[config.mk]
export PLATFORM = asap7
export DESIGN_NAME = alu_regfile_core
export DESIGN_NICKNAME = d
export VERILOG_FILES = /design/src/rtl/alu_pkg.sv /design/src/rtl/alu16.sv /design/src/rtl/alu_regfile_core.sv
export SDC_FILE = /design/constraint.sdc
export NUM_CORES = 1
export LEC_CHECK = 0
export BUFFER_PORTS_ARGS = -buffer_cell BUFx2_ASAP7_75t_R
export CAP_MARGIN = 20
export CORE_ASPECT_RATIO = 1.25
export CORE_MARGIN = 1
export CORE_UTILIZATION = 40
export CORNER = WC
export DETAILED_ROUTE_END_ITERATION = 16
export PLACE_DENSITY = 0.61
export SYNTH_ARGS = -nofsm -noshare
export SYNTH_HDL_FRONTEND = slang
export SYNTH_SLANG_ARGS = --single-unit
[constraint.sdc]
# times in ps, capacitances in fF
create_clock -name Clk -period 995 [get_ports Clk]
set_clock_uncertainty 15 [all_clocks]
set_input_delay 149.25 -clock Clk [delete_from_list [all_inputs] [get_ports Clk]]
set_output_delay 149.25 -clock Clk [all_outputs]
set_load 2 [all_outputs]
[src/rtl/alu_pkg.sv]
// Shared definitions for the TSC execution core: widths and ALU op encodings.
package alu_pkg;

   localparam int unsigned WIDTH = 16;
   localparam int unsigned NREGS = 4;
   localparam int unsigned AW    = 2;

   localparam logic [2:0] OP_ADD = 3'd0;
   localparam logic [2:0] OP_SUB = 3'd1;
   localparam logic [2:0] OP_AND = 3'd2;
   localparam logic [2:0] OP_ORR = 3'd3;
   localparam logic [2:0] OP_NOT = 3'd4;
   localparam logic [2:0] OP_TCP = 3'd5;
   localparam logic [2:0] OP_SHL = 3'd6;
   localparam logic [2:0] OP_SHR = 3'd7;

endpackage

[src/rtl/alu16.sv]
// Combinational 16-bit ALU with signed-overflow flag for ADD/SUB only.
module alu16
   import alu_pkg::*;
(
   input  logic [WIDTH-1:0] a_i,
   input  logic [WIDTH-1:0] b_i,
   input  logic [2:0]       op_i,
   output logic [WIDTH-1:0] result_o,
   output logic             ovf_o
);

   logic [WIDTH-1:0] res_d;
   logic             ovf_d;

   always_comb begin
      res_d = '0;
      ovf_d = 1'b0;
      unique case (op_i)
         OP_ADD: begin
            res_d = a_i + b_i;
            ovf_d = (a_i[WIDTH-1] == b_i[WIDTH-1]) && (res_d[WIDTH-1] != a_i[WIDTH-1]);
         end
         OP_SUB: begin
            res_d = a_i - b_i;
            ovf_d = (a_i[WIDTH-1] != b_i[WIDTH-1]) && (res_d[WIDTH-1] != a_i[WIDTH-1]);
         end
         OP_AND: res_d = a_i & b_i;
         OP_ORR: res_d = a_i | b_i;
         OP_NOT: res_d = ~a_i;
         // TCP never flags overflow, even for the most negative value
         OP_TCP: res_d = ~a_i + WIDTH'(1);
         OP_SHL: res_d = {a_i[WIDTH-2:0], 1'b0};
         OP_SHR: res_d = {a_i[WIDTH-1], a_i[WIDTH-1:1]};
         default: res_d = '0;
      endcase
   end

   assign result_o = res_d;
   assign ovf_o    = ovf_d;

endmodule

[src/rtl/alu_regfile_core.sv]
// TSC execution core: 4x16 register file with write-through bypass plus the ALU.
module alu_regfile_core
   import alu_pkg::*;
(
   input  logic             Clk,
   input  logic             Reset_N,
   input  logic             reg_write,
   input  logic [AW-1:0]    read_addr1,
   input  logic [AW-1:0]    read_addr2,
   input  logic [AW-1:0]    write_addr,
   input  logic [WIDTH-1:0] write_data,
   output logic [WIDTH-1:0] read_data1,
   output logic [WIDTH-1:0] read_data2,
   input  logic [WIDTH-1:0] alu_a,
   input  logic [WIDTH-1:0] alu_b,
   input  logic [2:0]       alu_op,
   output logic [WIDTH-1:0] alu_result,
   output logic             alu_overflow
);

   logic [WIDTH-1:0] regs_q [NREGS];
   logic [WIDTH-1:0] regs_d [NREGS];
   logic             wr_en;

   // Reset_N is active-high; it also suppresses the write and the bypass
   assign wr_en = reg_write && !Reset_N;

   always_comb begin
      for (int unsigned i = 0; i < NREGS; i++) regs_d[i] = regs_q[i];
      if (wr_en) regs_d[write_addr] = write_data;
   end

   always_ff @(posedge Clk) begin
      if (Reset_N) begin
         for (int unsigned i = 0; i < NREGS; i++) regs_q[i] <= '0;
      end else begin
         for (int unsigned i = 0; i < NREGS; i++) regs_q[i] <= regs_d[i];
      end
   end

   assign read_data1 = (wr_en && (read_addr1 == write_addr)) ? write_data : regs_q[read_addr1];
   assign read_data2 = (wr_en && (read_addr2 == write_addr)) ? write_data : regs_q[read_addr2];

   alu16 u_alu (
      .a_i      (alu_a),
      .b_i      (alu_b),
      .op_i     (alu_op),
      .result_o (alu_result),
      .ovf_o    (alu_overflow)
   );

endmodule

==> results.py <==
metrics = {
    "run_status": {
        "status": "finished clean",
    },
    "global_route": {
        "track_usage": 0.0935,
        "grt_pass1_wl_mm": 4.00,
        "grt_start_max_net_pins": 45,
        "overflow": 0,
        "grt_pass1_vias": 7729,
    },
    "clock_tree": {
        "clock_latency_ps": 91,
        "holdBufCountCts": 0,
        "root_buffer": "BUFx4",
        "clk_pin_slew_ps": 34,
        "postCtsSetupBuffers": 0,
        "cts_tree": "built",
        "cts_sinks": 64,
        "h-tree-depth": 3,
        "cts_repair_resize_count": 0,
        "clockBufferDepth": 2,
        "numCtsBuffers": 9,
    },
    "synthesis": {
        "synth_top_area_cell": "DFFHQNx1",
        "synth_seq_area_share": 0.177,
        "syn-num-nets": 1005,
        "synth_cell_type_count": 44,
        "synth_top_area_frac": 0.177,
        "syn_avg_cell_area_sq_um": 0.112,
        "synthFlopType": "DFFHQNx1",
        "synth_area_sq_um": 105,
        "ys_ff_latch": 64,
        "ys_warn_count": 1,
        "syn_inst": 944,
        "synthTopCellsByArea": "DFFHQNx1, OA211x2, NAND2x1",
        "ys_async_sr_fraction": 0,
    },
    "power_and_ir_drop": {
        "p_total_mw": 0.202,
        "cellPowerDensity_nw_per_um2": 1840,
        "ir_worst_vdd_uv": 505,
        "leakagePower_nw": 1280,
    },
    "floorplanning": {
        "rows": 66,
        "dieHeight_microns": 20.2,
        "core_sq_um": 258,
        "dieArea_sq_um": 333,
        "initial_core_util": 0.409,
        "die_w_microns": 16.5,
        "ios": 109,
    },
    "placed_design": {
        "dpl.hpwl_mm": 1.88,
        "dpl_worst_slack_ps": 76.4,
        "gp_congestion": 0.609,
        "port_buffers": 108,
    },
    "finish": {
        "mostFrequentLayoutCells": "NAND2x1, OA211x2, BUFx2",
        "diodes": 0,
        "mostFrequentLayoutCell": "NAND2x1",
        "reg.largest.list": "regs_q x64",
        "drive_above_1_share": 0.495,
        "area_growth_pct": 4.27,
        "nNetsFinal": 1001,
        "largest_reg_flops": 64,
        "fill_cells": 1384,
        "regMostFlops": "regs_q",
    },
    "setup_path": {
        "path_cells": "BUFx2 -> OR5x2 -> OR4x2 -> OR5x2 -> OR3x2 -> NOR2x2 -> XNOR2x1 -> AO222x2 -> AO221x2 -> BUFx2",
        "ff2ff_path_depth": 2,
        "r2r_start": "regs_q[2][6]$_SDFFE_PP0P_",
        "worstSetupPathType": "in -> out",
        "setup.worst_path.start": "alu_a[0]",
        "rrSetupSlack_ps": 787,
        "worst_ep_required_time_ps": 831,
        "crit_fanout": 10,
        "max_stage_delay_ps": 106,
        "startpoint_type": "input pin",
        "cpMaxStageDelayCell": "OR5x2",
        "endpoint_kind": "output pin",
        "critPathArrivalTime_ps": 757,
        "timing.rr.end": "regs_q[2][6]$_SDFFE_PP0P_",
        "crit_path_end": "alu_result[15]",
    },
    "route": {
        "drc": 0,
        "ant_nets": 0,
        "vias": 8552,
        "finalWirelength_mm": 2.65,
        "dr.pass1.iters": 4,
        "drt-initial-drc-count": 161,
        "wl_per_cell_microns": 2.46,
        "vias_per_cell": 7.95,
    },
    "sta": {
        "fin_crit_sh": 0.926,
        "worstMarginPinSlew_ps": 239,
        "rsz0062_at_grt": "false",
        "setup_slack_ps": 73.3,
        "setup_viol": 0,
        "max_freq_mhz": 1080,
        "finalMaxSlewViolations": 0,
        "hold_violations": 0,
        "min_period_ps": 922,
        "setup-tns-final_ps": 0,
        "max-slew-margin-rel": 0.254,
    },
    "hold_path": {
        "hp-class": "in -> reg",
    },
    "run": {
        "maxCapViolCount": 0,
    },
}
## Yosys cell counts, types with 2 or more instances
cell type / instances
BUFx6f: 4
AO21x1: 38
NOR2x1: 21
AO22x1: 6
OR2x2: 9
AND3x1: 12
XNOR2x1: 3
MAJx2: 25
AOI221x1: 2
AOI211x1: 4
OA211x2: 141
NAND2x1: 149
DFFHQNx1: 64
NOR3x1: 4
AND4x1: 4
OAI21x1: 7
OR5x2: 2
AO221x2: 2
OR3x1: 50
OR4x1: 7
AO32x1: 10
AO222x2: 6
AOI22x1: 2
BUFx2: 130
AOI21x1: 5
INVx1: 73
AND2x2: 36
XOR2x2: 14
XNOR2x2: 30
OA21x2: 52
AO31x2: 4
AO221x1: 15
AO211x2: 2
## kinds of logic after synthesis
logic type      count (synthesis)  synth area share
xor+xnor                       47            0.0719
buf+inv                       209             0.128
flops                          64             0.177
fa+ha+maj                      26            0.0330
simple gates                  298             0.253
compound gates                300             0.337
## routing by layer
layer	vias up	routed length, microns	GRT usage	share of wire
M1	3280	-	-	-
M2	4671	914	0.198	0.35
M3	526	1410	0.208	0.53
M4	75	234	0.0175	0.088
M5	0	88	0.0255	0.033
M6	0	0	0	0
M7	-	0	0	0
## worst min-delay path by stage
stage	from	end	slack [ps]	cells past startpoint
2_1_floorplan	regs_q[0][0]$_SDFFE_PP0P_	regs_q[0][0]$_SDFFE_PP0P_	134	3
3_3_place_gp	regs_q[0][15]$_SDFFE_PP0P_	regs_q[0][15]$_SDFFE_PP0P_	109	2
3_5_place_dp	regs_q[1][10]$_SDFFE_PP0P_	regs_q[1][10]$_SDFFE_PP0P_	108	2
4_1_cts	write_data[5]	regs_q[3][5]$_SDFFE_PP0P_	99	2
5_1_grt	write_data[10]	regs_q[3][10]$_SDFFE_PP0P_	95	2
6_report	write_data[15]	regs_q[1][15]$_SDFFE_PP0P_	100	2
## cell type report
cell class | instances | area [sq um] | area share
clock buffer | 15 | 2.03 | 0.0184
inverter | 73 | 3.21 | 0.0292
multi-input combinational | 671 | 73.4 | 0.667
sequential | 64 | 18.7 | 0.170
tap | 132 | 3.85 | 0.0350
timing repair buffer | 121 | 8.88 | 0.0807
## critical path, delay by kind of cell
family / cells / cell delay (ps)
AND/OR/NAND/NOR: 5 / 392
AO/OA/AOI/OAI: 2 / 121
XOR/XNOR: 1 / 16
buffers and inverters: 2 / 76
## through the flow
step	cell area, sq um	std cells	hold WS, ps	util
2_1_floorplan	105	944	134	-
3_3_place_gp	108	1061	109	0.419
3_5_place_dp	108	1061	108	0.419
4_1_cts	110	1076	99.2	0.427
5_1_grt	110	1076	95.4	0.427
6_report	110	1076	100	0.427
## power by group
group          total (mW)  switching (mW)  internal (mW)
Clock              0.0514          0.0218         0.0295
Combinational      0.0856          0.0413         0.0433
Sequential         0.0650         0.00203         0.0628
Total               0.202          0.0651          0.136
Power figures use the tool's default switching activity.
